## src/rtl/uart_pkg.sv

```systemverilog
// uart_pkg: shared UART types, oversampling constants and baud divisor helper
package uart_pkg;
    typedef enum logic [2:0] {IDLE, START, DATA, STOP, WAIT_HIGH} rx_state_t;
    localparam int OVERSAMPLE = 16;
    localparam int MID_TICK = 8;
    function automatic int calc_div(input int clk_hz, input int baud);
        int d;
        d = (clk_hz + baud * OVERSAMPLE / 2) / (baud * OVERSAMPLE);
        return d < 1 ? 1 : d;
    endfunction
endpackage

```

## src/rtl/uart_rx_sampler_if.sv

```systemverilog
// uart_rx_sampler_if: serial line input plus valid/ready byte output bundle
interface uart_rx_sampler_if;
    logic       rx;
    logic [7:0] rx_data;
    logic       rx_valid;
    logic       rx_ready;
    logic       frame_err;
    logic       overrun;
    logic       busy;
    modport master (input rx, rx_ready, output rx_data, rx_valid, frame_err, overrun, busy);
    modport slave (output rx, rx_ready, input rx_data, rx_valid, frame_err, overrun, busy);
endinterface

```

## src/rtl/uart_baud_tick.sv

```systemverilog
// uart_baud_tick: free-running 1-cycle tick every DIV clocks, phase restartable
module uart_baud_tick #(
    parameter int DIV = 1
) (
    input  logic clk,
    input  logic rst,
    input  logic restart,
    output logic tick
);
    localparam int W = DIV > 1 ? $clog2(DIV) : 1;
    logic [W-1:0] cnt;
    assign tick = cnt == W'(DIV - 1);
    always_ff @(posedge clk) cnt <= (rst || restart || tick) ? '0 : cnt + 1'b1;
endmodule

```

## src/rtl/uart_rx_sampler.sv

```systemverilog
// uart_rx_sampler: 8N1 UART receiver with 16x oversampling, one-byte holding
// register on a valid/ready port, frame error and overrun pulses.
module uart_rx_sampler
    import uart_pkg::*;
#(
    parameter int CLK_HZ = 50_000_000,
    parameter int BAUD = 115_200,
    parameter int OVERSAMPLE = 16
) (
    input logic clk,
    input logic rst,
    uart_rx_sampler_if.master bus
);
    if (OVERSAMPLE != uart_pkg::OVERSAMPLE) begin : g_bad_oversample
        $fatal(1, "uart_rx_sampler supports only OVERSAMPLE=16");
    end
    localparam logic [3:0] LAST_TICK = 4'(OVERSAMPLE - 1);
    localparam logic [3:0] MID_LAST = 4'(MID_TICK - 1);
    rx_state_t state;
    logic sync1, rx_s, tick, restart, done;
    logic [3:0] tcnt;
    logic [2:0] bcnt;
    logic [7:0] shreg, data_q;
    logic valid_q, fe_q, ov_q, busy_q;
    assign restart = state == IDLE && !rx_s;
    uart_baud_tick #(.DIV(calc_div(CLK_HZ, BAUD))) u_tick (
        .clk(clk), .rst(rst), .restart(restart), .tick(tick)
    );
    always_ff @(posedge clk) begin
        if (rst) begin
            {sync1, rx_s} <= 2'b11;
            state <= IDLE;
            tcnt <= '0;
            bcnt <= '0;
            shreg <= '0;
            data_q <= '0;
            {done, valid_q, fe_q, ov_q, busy_q} <= '0;
        end else begin
            {sync1, rx_s} <= {bus.rx, sync1};
            {done, fe_q, ov_q} <= '0;
            case (state)
                IDLE: if (!rx_s) begin
                    tcnt <= '0;
                    busy_q <= 1'b1;
                    state <= START;
                end
                START: if (tick) begin
                    tcnt <= tcnt == MID_LAST ? '0 : tcnt + 4'd1;
                    if (tcnt == MID_LAST) begin
                        bcnt <= '0;
                        busy_q <= !rx_s;
                        state <= rx_s ? IDLE : DATA;
                    end
                end
                DATA: if (tick) begin
                    tcnt <= tcnt + 4'd1;
                    if (tcnt == LAST_TICK) begin
                        shreg <= {rx_s, shreg[7:1]};
                        bcnt <= bcnt + 3'd1;
                        if (bcnt == 3'd7) state <= STOP;
                    end
                end
                STOP: if (tick) begin
                    tcnt <= tcnt + 4'd1;
                    if (tcnt == LAST_TICK) begin
                        done <= rx_s;
                        fe_q <= !rx_s;
                        busy_q <= !rx_s;
                        state <= rx_s ? IDLE : WAIT_HIGH;
                    end
                end
                WAIT_HIGH: if (rx_s) begin
                    busy_q <= 1'b0;
                    state <= IDLE;
                end
                default: state <= IDLE;
            endcase
            // completion is the cycle after the stop sample; an accept in that cycle frees the slot
            if (done && valid_q && !bus.rx_ready) ov_q <= 1'b1;
            else if (done) begin
                data_q <= shreg;
                valid_q <= 1'b1;
            end else if (valid_q && bus.rx_ready) valid_q <= 1'b0;
        end
    end
    assign bus.rx_data = data_q;
    assign bus.rx_valid = valid_q;
    assign bus.frame_err = fe_q;
    assign bus.overrun = ov_q;
    assign bus.busy = busy_q;
endmodule

```

## src/flat_wrapper.sv

```systemverilog
// flat-port wrapper written by rule: the top's interface ports become plain ports
module uart_rx_sampler_flat import uart_pkg::*;
#(
    parameter int CLK_HZ = 50_000_000,
    parameter int BAUD = 115_200,
    parameter int OVERSAMPLE = 16
)
  (clk, rst, bus_rx, bus_rx_ready, bus_rx_data, bus_rx_valid, bus_frame_err, bus_overrun, bus_busy);
  uart_rx_sampler_if bus_i ();
  input logic clk;
  input logic rst;
  input wire logic [$bits(bus_i.rx)-1:0] bus_rx;
  input wire logic [$bits(bus_i.rx_ready)-1:0] bus_rx_ready;
  output wire logic [$bits(bus_i.rx_data)-1:0] bus_rx_data;
  output wire logic [$bits(bus_i.rx_valid)-1:0] bus_rx_valid;
  output wire logic [$bits(bus_i.frame_err)-1:0] bus_frame_err;
  output wire logic [$bits(bus_i.overrun)-1:0] bus_overrun;
  output wire logic [$bits(bus_i.busy)-1:0] bus_busy;
  assign bus_i.rx = bus_rx;
  assign bus_i.rx_ready = bus_rx_ready;
  assign bus_rx_data = bus_i.rx_data;
  assign bus_rx_valid = bus_i.rx_valid;
  assign bus_frame_err = bus_i.frame_err;
  assign bus_overrun = bus_i.overrun;
  assign bus_busy = bus_i.busy;
  uart_rx_sampler #(.CLK_HZ(CLK_HZ), .BAUD(BAUD), .OVERSAMPLE(OVERSAMPLE)) u_core (.clk(clk), .rst(rst), .bus(bus_i));
endmodule
```

## config.mk

```make
export PLATFORM = ihp-sg13g2
export DESIGN_NAME = uart_rx_sampler_flat
export DESIGN_NICKNAME = d
export VERILOG_FILES = /design/src/rtl/uart_pkg.sv /design/src/rtl/uart_rx_sampler_if.sv /design/src/rtl/uart_baud_tick.sv /design/src/rtl/uart_rx_sampler.sv /design/src/flat_wrapper.sv
export SDC_FILE = /design/constraint.sdc
export NUM_CORES = 1
export LEC_CHECK = 0
export BUFFER_PORTS_ARGS = -buffer_cell sg13g2_buf_4
export CORE_MARGIN = 20
export CORE_UTILIZATION = 47
export DETAILED_ROUTE_END_ITERATION = 6
export PLACE_DENSITY = 0.72
export SYNTH_ARGS = -nofsm -noshare
export SYNTH_HDL_FRONTEND = slang
export SYNTH_HIERARCHICAL = 1
export SYNTH_SLANG_ARGS = --single-unit
```

## constraint.sdc

```tcl
create_clock -name clk -period 2.4 [get_ports clk]
set_clock_uncertainty 0.05 [all_clocks]
set_input_delay 0.12 -clock clk [delete_from_list [all_inputs] [get_ports clk]]
set_output_delay 0.12 -clock clk [all_outputs]
set_load 0.1 [all_outputs]
```

; Word level (Yosys, flattened, before mapping)
; Cells that the tools add are included.
[totals]
ff_bits = 38
in_bits = 4
out_inout_bits = 12
elab_cells = 92
[classes]
n_addsub = 3
n_eq_ne = 18
n_mux = 32
n_bitwise = 4
n_reduce_logical = 22
[op_table]
columns = op, n
row1 = 3-bit 2-to-1 mux, 14
row2 = 4-bit 2-to-1 mux, 4
row3 = 3-bit case mux with 5 select lines, 1
row4 = 2-bit by 1-bit inequality test with 1-bit output (second input constant), 6
row5 = 4-bit case mux with 3 select lines, 1
row6 = 1-bit 2-to-1 mux, 9
row7 = 9-bit AND reduction, 1
row8 = 2-bit inequality test (second input constant), 4
row9 = 7-bit AND reduction, 1
row10 = 3-bit by 2-bit == test with 1-bit output (second input constant), 2
row11 = 3-bit == test (second input constant), 2
row12 = 3-bit case mux with 2 select lines, 1
row13 = 5-bit by 1-bit adder with 5-bit output (second input constant), 1
row14 = 5-bit == test (second input constant), 1
row15 = 5-bit AND reduction, 1
row16 = 4-bit by 1-bit adder with 4-bit output (second input constant), 1
row17 = 4-bit by 3-bit == test with 1-bit output (second input constant), 1
row18 = 4-bit == test (second input constant), 1
row19 = 1-bit logical AND, 4
row20 = 1-bit inverter, 4
row21 = 1-bit case mux with 4 select lines, 1
row22 = 2-bit AND reduction, 2
row23 = 4-bit AND reduction, 1
row24 = 2-bit nonzero test, 2
row25 = 11 further kinds, 13

; Longest topological paths before layout
; Gate-level depths: netlist (run 1).
[logic_depth]
word_depth = 5
depth_mapped = 8
mapped_depth_nobuf = 7

; Hierarchy
; Netlist (run 1), hierarchy kept.
[by_module_without_submodules]
columns = mod, instances, cells_per_inst, area_each_um2, seq_area_each_um2
row1 = uart_rx_sampler, 1, 187, 3040.8, 1616.6
row2 = uart_baud_tick, 1, 25, 453.6, 244.9

; Least setup slack after synthesis (run 1)
; Ideal clock, no wire load.
[synth_path]
kind = register to register
start = register u_core.u_tick.cnt[2]
end = register u_core.shreg[7]
setup_ps = 126
t_arrival_ps = 1145
t_required_ps = 2224
path_slack_ps = 1078
stages_incl_launch_ff = 9
path_buffers = 1
period_less_slack_ps = 1322
path_cell_list = dfrbpq_1 nand2b_2 nor3_2 and4_2 and2_2 and2_1 buf_8 nand2_1 a21oi_1
[synth_between]
elab_chain_cells = 2
[synth_rtl]
columns = item, line_no
row1 = start: declaration, uart_baud_tick.sv:11  ; logic [W-1:0] cnt;
row2 = start signal: assignment, uart_baud_tick.sv:13  ; always_ff @(posedge clk) cnt <= (rst || restart || tick) ? '0 : cnt + 1'b1;
row3 = 5-bit == test, uart_baud_tick.sv:12  ; assign tick = cnt == W'(DIV - 1);
row4 = net u_core.tick, uart_rx_sampler.sv:20  ; logic sync1, rx_s, tick, restart, done;
row5 = 3-bit AND reduction (no source line), -
row6 = end signal: assignment, uart_rx_sampler.sv:58  ; shreg <= {rx_s, shreg[7:1]};
row7 = end: declaration, uart_rx_sampler.sv:23  ; logic [7:0] shreg, data_q;
; The timed path passes the listed nets, and every way through them passes these cells.
; A chain may end at the register's enable or synchronous reset.

; Worst setup path after layout (run 1)
[layout_path]
start = register u_core.u_tick.cnt[2]
end = register u_core.shreg[3]
; The elaborated chain is that of the path after synthesis.

==> results of run 1 <==
sequential cells by signal, summed over array words and instances (netlist names):
register              flops
u_core/tcnt               4
u_core/state              3
u_core/bus.rx_valid       1
u_core/u_tick/cnt         5
u_core/sync1              1
u_core/done               1
u_core/bus.rx_data        8
u_core/bus.busy           1
u_core/bus.overrun        1
u_core/bus.frame_err      1
u_core/bcnt               3
u_core/rx_s               1
u_core/shreg              8
final timing paths:
| path | from | endpoint | slack, ps | cells after the start |
|---|---|---|---|---|
| max | u_core/u_tick/cnt[2]$_SDFF_PP0_ | u_core/shreg[3]$_SDFFE_PP0P_ | 1010 | 7 |
| min | bus_rx | u_core/sync1$_SDFF_PP1_ | 20 | 2 |
| max reg2reg | u_core/u_tick/cnt[2]$_SDFF_PP0_ | u_core/shreg[3]$_SDFFE_PP0P_ | 1010 | 7 |
| min reg2reg | u_core/sync1$_SDFF_PP1_ | u_core/rx_s$_SDFF_PP1_ | 240 | 1 |
power by group through the flow:
stage                     Sequential, mW  Clock, mW  Combinational [mW]
after global routing               0.865      0.316              0.0450
after CTS                          0.865      0.295              0.0388
after detailed placement           0.876          0              0.0385
after floorplan                    0.878          0              0.0260
final                              0.866      0.282              0.0396
after global placement             0.875          0              0.0385
per-layer routing:
layer / GRT usage / vias to the layer above
Metal1: - / 838
Metal2: 0.123 / 669
Metal3: 0.0757 / 26
Metal4: 0 / 0
Metal5: 0 / -
worst max-delay path, delay by kind of cell, from the launching register on:
family	cells	cell delay, ps
and+or+nand+nor	6	890
DFF	1	220
AOI/OAI and AO/OA	1	90
cell type report:
type / instances / share of cell area
clock buffers: 9 / 0.0319
tie cells: 38 / 0.0673
multi-input cells: 155 / 0.358
repair buffers: 29 / 0.0780
inverters: 6 / 0.00798
clock inverters: 2 / 0.00266
flip-flops and latches: 38 / 0.455
cell families (layout without fill, tap and decap cells):
kind of cell	count (synthesis)	in the layout	share of synthesized area
mux	2	2	0.0109
buf+inv	17	46	0.0441
simple gates	104	104	0.261
xor+xnor	5	5	0.0208
flops	38	38	0.533
compound gates	44	44	0.126
other cells	2	38	0.00415
Yosys cell counts (all sizes together):
master	n	area [um^2]
xnor2	1	14.5
nand3	2	18.1
buf	11	122
tiehi	2	14.5
nor4	4	43.5
a21o	6	76.2
inv	6	32.7
a21oi	25	232
a22oi	5	54.2
nor3	11	114
nor2	13	94.3
and2	5	47.2
nand4	3	32.7
mux2	2	38.1
or3	2	25.4
nand2	43	319
or2	4	36.3
and4	3	45.4
a221oi	1	14.5
and3	1	12.7
dfrbpq	38	1860
nor2b	2	18.1
o21ai	7	63.5
nand2b	11	105
xor2	4	58.1
through the flow:
| step | std cells | power, mW | worst slack (ps) |
|---|---|---|---|
| final | 277 | 1.19 | 1010 |
| after global routing | 277 | 1.23 | 921 |
| after CTS | 277 | 1.20 | 1010 |
| after detailed placement | 266 | 0.915 | 1050 |
| after global placement | 266 | 0.914 | 1110 |
| after floorplan | 248 | 0.904 | 1080 |
cell usage in the layout, fill, tap and decap left out, types with 3 or more instances in the layout:
master,synthesis,layout
buf_4,1,24
a22oi_1,5,5
dfrbpq_1,38,38
inv_1,6,8
or2_1,4,4
xor2_1,4,4
a21o_1,6,6
buf_1,7,14
o21ai_1,7,7
nand4_1,3,3
a21oi_1,24,24
nand2_1,41,41
nor4_1,4,4
nand2b_1,10,10
and2_1,4,4
nor2_1,13,13
tiehi,2,38
nor3_1,9,9
==> results.ini, run 1 <==
[clock_tree]
cts-resized-gates = 0
numCtsBuffers = 9
cts_tree = built
cts_setup_buffers = 0
insertion_delay_ps = 220
clkTransAtPathRegs_ps = 40
cts_hold_buf = 0
clockRootBuffer = buf_4
cts-htree-levels = 3
cts_buffer_depth = 2
clock-sinks = 38

[critical_path]
cpPeakStageDelay_ps = 230
path_cells = nand2b_2 -> nor3_2 -> and4_2 -> and2_2 -> and2_1 -> nand2_1 -> a21oi_1
worstSetupPathType = reg -> reg
cp-end-kind = flip-flop
crit_required_ps = 2440
start_kind = flip-flop
arrival_ps = 1430
slowest_stage = and4_2
crit_fanout = 8

[logic_synthesis]
synthCells = 212
ys_types = 35
syn_area_per_cell_um2 = 16.5
ys_seq_elements = 38
yosysWarnings = 5
ys_seq_area_frac = 0.533
syn_area_um2 = 3490

[pwr]
p_comb_frac = 0.033
power_density_nw_per_um2 = 290
leakage_nw = 205
power.share.sequential = 0.729
p_clk_frac = 0.238
ir_drop_uv = 4340
p_int_mw = 1.01
swShare = 0.146
power_switching_uw = 174

[finish]
syn2layout_area_growth_pct = 17.2
fillers = 402
seq_area_um2 = 1860
drive_above_1_share = 0.119
fin_util = 0.573
final_area_um2 = 4100
multiInputGateArea_um2 = 1460
fin_nets = 281
num_antenna_cells = 0

[grt]
grt_max_degree = 9
grt_pass1_wl_um = 8650
grt_pass1_vias = 1576
antenna_found_initial = 0
grt_overflow = 0
grt_usage = 0.0481

[sta]
drv_fanout = 0
worstMarginPinSlew_ps = 205
rsz0062_at_grt = no
hold_slack_ps = 21.2
fin_setup_tns_ps = 0
fin_crit_sh = 0.578
fin_crit_ps = 1390
fmax_mhz = 720
max_slew_margin = 0.918
slew_violations = 0
setup_viol = 0
hold_viol_final = 0

[detailed_routing]
routed-via-count = 1533
ant_nets = 0
dr_wl_metal4_um = 131
dr.pass1.iters = 4
route.metal3.wl_um = 2330
top_layer = Metal4
remaining_drc_errors = 0
drtIter0Drc = 78
wl_per_cell_um = 18.5
wl_metal2_um = 2660
drt-total-wl_um = 5120
drt-vias-per-instance = 5.53

[floorplan]
tap_cells = 0
ios = 16
coreArea_um2 = 7150
die_w_um = 126
initial_utilization = 0.489
die_h_um = 126
die_area_um2 = 15900
fp-row-count = 22

[worst_hold_path]
min_path_type = in -> reg

[run_status]
outcome = completed

[place]
dp_hpwl_um = 3790
io_buffers = 15
placed_area_um2 = 3950
gp_congestion = 0.464

[run]
cap_violations = 0

Note: power is estimated with default switching activity, not from simulation.
==> run 2, diff against run 1 <==
--- a/config.mk
+++ b/config.mk
@@ -5,6 +5,7 @@
 export SDC_FILE = /design/constraint.sdc
 export NUM_CORES = 1
 export LEC_CHECK = 0
+export ABC_AREA = 1
 export BUFFER_PORTS_ARGS = -buffer_cell sg13g2_buf_4
 export CORE_MARGIN = 20
 export CORE_UTILIZATION = 47
==> constraint.sdc (replaced) <==
create_clock -name clk -period 1.4 [get_ports clk]
set_clock_uncertainty 0.05 [all_clocks]
set_input_delay 0.07 -clock clk [delete_from_list [all_inputs] [get_ports clk]]
set_output_delay 0.07 -clock clk [all_outputs]
set_load 0.1 [all_outputs]
==> run 2 against run 1 <==
  * Setup slack worse by 920 ps
  * Utilization is 4.5 points higher
  * Register-to-register slack worse by 920 ps
  * Largest power group unchanged
==> results.ini, run 2 <==
[finish]
final_common_cell = tiehi
num_antenna_cells = 0  ; unchanged
fin_nets = 301  ; +7.1%
final_area_um2 = 4170  ; +1.8%
syn2layout_area_growth_pct = 22.4
fillers = 376  ; -6.5%
drive_above_1_share = 0.178  ; +0.0593
layout_common_cells = tiehi, dfrbpq_1, inv_1, a21oi_1, buf_4

[critical_path]
reg2regPathDepth = 13  ; +6
crit_required_ps = 1460  ; -980 ps
critPathLaunch = u_core/u_tick/cnt[0]$_SDFF_PP0_
r2r-end = u_core/bus.busy$_SDFFE_PP0P_
rr_startpoint = u_core/u_tick/cnt[0]$_SDFF_PP0_
reg2reg_slack_ps = 90  ; -920 ps
start_kind = flip-flop
cp-endpoint = u_core/bus.busy$_SDFFE_PP0P_
worstSetupPathType = reg -> reg
cp-end-kind = flip-flop
crit_fanout = 6  ; -2
arrival_ps = 1370  ; -60 ps

[sta]
worstMarginPinSlew_ps = 263  ; +58.4 ps
setup_viol = 0  ; unchanged
fin_crit_sh = 0.935  ; +0.357
drv_fanout = 0  ; unchanged
fin_crit_ps = 1310  ; -79.1 ps
slew_violations = 0  ; unchanged
layout_setup_ws_ps = 91.0  ; -921 ps
fmax_mhz = 764  ; +6.0%
hold_viol_final = 0  ; unchanged
max_slew_margin = 0.895  ; -0.0233

[detailed_routing]
dr_wl_metal4_um = 90  ; -31%
remaining_drc_errors = 0  ; unchanged
wl_metal2_um = 2670  ; +0.23%
routed-via-count = 1515  ; -1.2%
dr.pass1.iters = 4  ; unchanged
wl_per_cell_um = 16.4  ; -12%
drtIter0Drc = 47  ; -40%
drt-total-wl_um = 4860  ; -5.1%
drt-vias-per-instance = 5.10  ; -7.8%
route.metal3.wl_um = 2100  ; -9.8%
ant_nets = 0  ; unchanged

[floorplan]
die_w_um = 125  ; -0.86%
ios = 16  ; unchanged
die_h_um = 125  ; -0.86%
tap_cells = 0  ; unchanged
coreArea_um2 = 6740  ; -5.6%
die_area_um2 = 15700  ; -1.7%
initial_utilization = 0.505  ; +0.0162
fp-row-count = 21  ; -4.5%

[logic_synthesis]
yosysMostFrequentCell = dfrbpq_1
syn_area_um2 = 3410  ; -2.5%
syn_area_per_cell_um2 = 15.5  ; -6.0%
ys_types = 25  ; -29%
synthTopCellsByArea = dfrbpq_1, a21oi_1, o21ai_1
synthCells = 220  ; +3.8%
synthTopCellsByCount = dfrbpq_1, a21oi_1, inv_1
synth-main-ff-cell = dfrbpq_1
yosysWarnings = 5  ; unchanged
ys_seq_area_frac = 0.546  ; +0.0136
ys_seq_elements = 38  ; unchanged
synth_top_cell_by_area = dfrbpq_1
synth_top_area_frac = 0.546  ; +0.0136

[clock_tree]
cts_buffer_depth = 2  ; unchanged
cts_tree = built
clock-sinks = 38  ; unchanged
clkTransAtPathRegs_ps = 40  ; about the same
cts-htree-levels = 3  ; unchanged
numCtsBuffers = 9  ; unchanged
insertion_delay_ps = 220  ; about the same
clockRootBuffer = buf_4

[grt]
antenna_found_initial = 0  ; unchanged
grt_max_degree = 9  ; unchanged
grt_pass1_wl_um = 7910  ; -8.6%
grt_overflow = 0  ; unchanged
grt_usage = 0.0447  ; -0.00339
grt_pass1_vias = 1405  ; -11%

[run_status]
outcome = completed

[place]
post-place-ws_ps = 77.7  ; -969 ps
io_buffers = 15  ; unchanged
placed_area_um2 = 3920  ; -0.83%
gp_congestion = 0.479  ; +3.2%
dp_hpwl_um = 3560  ; -5.9%

[pwr]
ir_drop_uv = 7930  ; +83%
leakage_nw = 176  ; -14%
power_density_nw_per_um2 = 685  ; +140%

[run]
cap_violations = 0  ; unchanged

[worst_hold_path]
min_path_type = in -> reg

[run 2: per-stage QoR]
| step | setup TNS, ps | instances | util | hold slack (ps) | power, mW |
|---|---|---|---|---|---|
| detailed placement | 0 | 276 | 0.581 | 180 | 2.31 |
| global route | -3.18 | 297 | 0.618 | 23.1 | 3.00 |
| floorplan | 0 | 256 | - | 72.7 | 2.17 |
| CTS | 0 | 289 | 0.607 | 16.5 | 2.79 |
| global placement | 0 | 276 | 0.581 | 181 | 2.31 |
| finish | 0 | 297 | 0.618 | 22.9 | 2.86 |
[run 2: worst min path at each step]
stage | startpoint | slack, ps | cells past startpoint | end
6_report | bus_rx_ready | 20 | 3 | u_core/bus.overrun$_SDFF_PP0_
5_1_grt | bus_rx_ready | 20 | 3 | u_core/bus.overrun$_SDFF_PP0_
2_1_floorplan | rst | 70 | 1 | u_core/bus.rx_valid$_SDFFE_PP0P_
3_3_place_gp | rst | 180 | 2 | u_core/bus.rx_valid$_SDFFE_PP0P_
4_1_cts | bus_rx_ready | 20 | 3 | u_core/bus.overrun$_SDFF_PP0_
3_5_place_dp | rst | 180 | 2 | u_core/bus.rx_valid$_SDFFE_PP0P_
[run 2: kinds of logic after synthesis]
logic type | after synthesis | share of synthesized area
AND/OR/NAND/NOR | 88 | 0.226
XOR/XNOR | 2 | 0.00852
other | 2 | 0.00426
flip-flops | 38 | 0.546
AO/OA/AOI/OAI | 53 | 0.143
buffers and inverters | 37 | 0.0719
[run 2: what timing repair did]
action | CTS | global route
setup buffers | 0 | 8
hold endpoints to repair | 6 | 0
setup endpoints to repair | 0 | 8
hold buffers | 2 | 0
resized for setup | 0 | 5
[run 2: area by class of cell]
cell class,count,area [um^2],share of cell area
sequential,38,1870,0.447
multi-input combinational,143,1300,0.311
inverter,33,209,0.0500
clock buffer,9,131,0.0313
clock inverter,2,10.9,0.00261
timing repair buffer,34,381,0.0914
tie,38,276,0.0661
[run 2: worst max-delay path, stage by stage (launching register included)]
cell and delay [ps]:
dfrbpq_2 210, inv_2 30, nand2_2 60, nor3_2 170, inv_2 70, nor2_2 60
nand2_1 60, nand2_1 50, nand2_1 60, nor2_2 140, buf_1 110, nand3_1 60
nand2_1 40, nor2_1 40
[run 2: routing by layer]
layer	track usage	share of wire
Metal5	0	0
Metal2	0.113	0.55
Metal4	0	0.019
Metal3	0.0712	0.43
[run 2: report_power, final]
part / switching [mW] / internal (mW)
clock: 0.230 / 0.239
sequential: 0.0614 / 1.58
combinational: 0.469 / 0.277
==> run 3, diff against run 2 <==
--- a/config.mk
+++ b/config.mk
@@ -6,6 +6,7 @@
 export NUM_CORES = 1
 export LEC_CHECK = 0
 export ABC_AREA = 1
+export ABC_CLOCK_PERIOD_IN_PS = 1400
 export BUFFER_PORTS_ARGS = -buffer_cell sg13g2_buf_4
 export CORE_MARGIN = 20
 export CORE_UTILIZATION = 47
==> constraint.sdc (replaced) <==
create_clock -name clk -period 1.4 [get_ports clk]
set_clock_uncertainty 0.05 [all_clocks]
set_input_delay 0.28 -clock clk [delete_from_list [all_inputs] [get_ports clk]]
set_output_delay 0.28 -clock clk [all_outputs]
set_load 0.1 [all_outputs]
==> run 3 against run 2 <==
  * Critical endpoint is now u_core/state[0]$_SDFFE_PP0P_
  * Critical path type unchanged
  * Die area unchanged
  * Sequential share of layout area increased by 0.82 points
  * Largest power group unchanged
  * Final area is 2.0% lower
==> results.ini, run 3 (same netlist as run 2, synthesis figures left out) <==
[run_status]
outcome = completed

[sta]
setup_viol = 0  ; unchanged
hold_viol_final = 0  ; unchanged
fmax_mhz = 769  ; +0.66%
fin_crit_ps = 1300  ; -8.52 ps
layout_setup_ws_ps = 99.5  ; +8.52 ps
drv_fanout = 0  ; unchanged
slew_violations = 0  ; unchanged
fin_crit_sh = 0.929  ; -0.00609
max_slew_margin = 0.898  ; +0.00281
fin_setup_tns_ps = 0  ; unchanged
rsz0062_at_grt = no
worstMarginPinSlew_ps = 256  ; -7.04 ps
hold_slack_ps = 150  ; +127 ps

[finish]
layout_common_cells = dfrbpq_1, tiehi, inv_1, a21oi_1
fin_cells = 291  ; -2.0%
syn2layout_area_growth_pct = 19.9
drive_above_1_share = 0.165  ; -0.0135
fillers = 372  ; -1.1%
fin_nets = 295  ; -2.0%
num_antenna_cells = 0  ; unchanged

[detailed_routing]
drt-total-wl_um = 4790  ; -1.5%
drt-vias-per-instance = 5.07  ; -0.57%
remaining_drc_errors = 0  ; unchanged
ant_nets = 0  ; unchanged
drtIter0Drc = 64  ; +36%
wl_per_cell_um = 16.4  ; +0.49%
routed-via-count = 1476  ; -2.6%
dr.pass1.iters = 4  ; unchanged

[critical_path]
slowest_stage = dfrbpq_1
critPathLaunch = u_core/u_tick/cnt[0]$_SDFF_PP0_
cp_num_buf_inv = 2  ; -1
cpPeakStageDelay_ps = 220  ; about the same
cp-end-kind = flip-flop
crit_required_ps = 1450  ; about the same
start_kind = flip-flop
path_cells = inv_2 -> nand2_2 -> nor3_2 -> inv_1 -> nor2_1 -> nand2_1 -> nand2_1 -> nand2_1 -> nor2_2 -> nand2_2 -> nand2_1 -> nand2_1 -> nor2b_1
rr_startpoint = u_core/u_tick/cnt[0]$_SDFF_PP0_
reg2reg_slack_ps = 100  ; about the same
worstSetupPathType = reg -> reg
crit_fanout = 6  ; unchanged
arrival_ps = 1350  ; -20 ps
reg2regPathDepth = 13  ; unchanged
r2r-end = u_core/state[0]$_SDFFE_PP0P_
critPathMostFrequentCell = nand2_1
critPathTopFamily = simple AND/OR/NAND/NOR gates

[clock_tree]
insertion_delay_ps = 230  ; about the same
cts_setup_buffers = 0  ; unchanged
clockRootBuffer = buf_4
cts-htree-levels = 3  ; unchanged
clkTransAtPathRegs_ps = 50  ; about the same
cts-resized-gates = 0  ; unchanged
numCtsBuffers = 9  ; unchanged
cts_tree = built
cts_hold_buf = 0  ; -2
clock-sinks = 38  ; unchanged
cts_buffer_depth = 2  ; unchanged

[floorplan]
die_h_um = 125  ; unchanged
fp-row-count = 21  ; unchanged
ios = 16  ; unchanged
die_w_um = 125  ; unchanged
tap_cells = 0  ; unchanged
initial_utilization = 0.505  ; unchanged
coreArea_um2 = 6740  ; unchanged
die_area_um2 = 15700  ; unchanged

[grt]
antenna_found_initial = 0  ; unchanged
grt_overflow = 0  ; unchanged
grt_max_degree = 9  ; unchanged
grt_usage = 0.0456  ; +0.000907
grt_pass1_vias = 1494  ; +6.3%
grt_pass1_wl_um = 7960  ; +0.65%

[worst_hold_path]
min_path_type = in -> reg
min_to = u_core/tcnt[3]$_SDFFE_PP0P_
min_from = rst
hold_depth = 2  ; -1

[pwr]
power_switching_uw = 718  ; -5.5%
power_density_nw_per_um2 = 680  ; -0.82%
p_comb_frac = 0.238  ; -0.023
p_clk_frac = 0.172  ; +0.008
swShare = 0.259  ; -0.00743
p_int_mw = 2.06  ; -1.8%
leakage_nw = 182  ; +3.7%
power.share.sequential = 0.590  ; +0.015
ir_drop_uv = 12000  ; +52%

[place]
dpl.cell_count = 278  ; +0.72%
gp_congestion = 0.480  ; +0.36%
io_buffers = 15  ; unchanged
dp_hpwl_um = 3670  ; +3.1%
post-place-ws_ps = 99.7  ; +22.0 ps

[run]
cap_violations = 0  ; unchanged

## run 3: changes by cell type in the layout (fill, tap and decap cells not counted), sizes merged
cell         change
dlygate4sd3      -2
buf              -4
## run 3: stage by stage
stage	utilization	cell area, um^2	power (mW)
after floorplan	-	3670	2.17
after global placement	0.583	3930	2.31
after detailed placement	0.583	3930	2.31
after CTS	0.604	4070	2.79
after global routing	0.606	4090	2.91
final	0.606	4090	2.78
## run 3: worst reg2reg max path: stages, from the launching register on
cell and delay [ps]:
dfrbpq_1 220, inv_2 40, nand2_2 60, nor3_2 140
inv_1 70, nor2_1 80, nand2_1 70, nand2_1 40
nand2_1 60, nor2_2 130, nand2_2 80, nand2_1 40
nand2_1 50, nor2b_1 60
## run 3: routing by layer
metal,GRT usage,part of all wire,routed length (um),vias to the layer above
Metal4,0,0.014,66,0
Metal1,-,-,-,841
Metal2,0.114,0.54,2600,617
Metal3,0.0733,0.44,2120,18
Metal5,0,0,0,-
## run 3: how the worst max path moves through the flow
stage,depth (start not counted),slack [ps],end
2_1_floorplan,5,180,u_core/bus.rx_data[5]$_SDFFE_PP0P_
3_3_place_gp,12,130,u_core/state[0]$_SDFFE_PP0P_
3_5_place_dp,12,100,u_core/state[0]$_SDFFE_PP0P_
4_1_cts,8,80,u_core/tcnt[0]$_SDFFE_PP0P_
5_1_grt,13,6,u_core/state[0]$_SDFFE_PP0P_
6_report,13,100,u_core/state[0]$_SDFFE_PP0P_
## run 3: power groups by stage
stage | clock network, mW | registers, mW | logic [mW]
final | 0.478 | 1.64 | 0.661
after global routing | 0.538 | 1.64 | 0.729
after CTS | 0.497 | 1.64 | 0.659
after detailed placement | 0 | 1.66 | 0.655
after global placement | 0 | 1.66 | 0.656
after floorplan | 0 | 1.69 | 0.487
## run 3: final cells by class
type | count | area (um^2) | share of cell area
flip-flops and latches | 38 | 1860 | 0.456
multi-input cells | 143 | 1290 | 0.315
repair buffers | 28 | 314 | 0.0768
tie cells | 38 | 276 | 0.0675
inverters | 33 | 207 | 0.0506
clock buffers | 9 | 131 | 0.0320
clock inverters | 2 | 10.9 | 0.00266
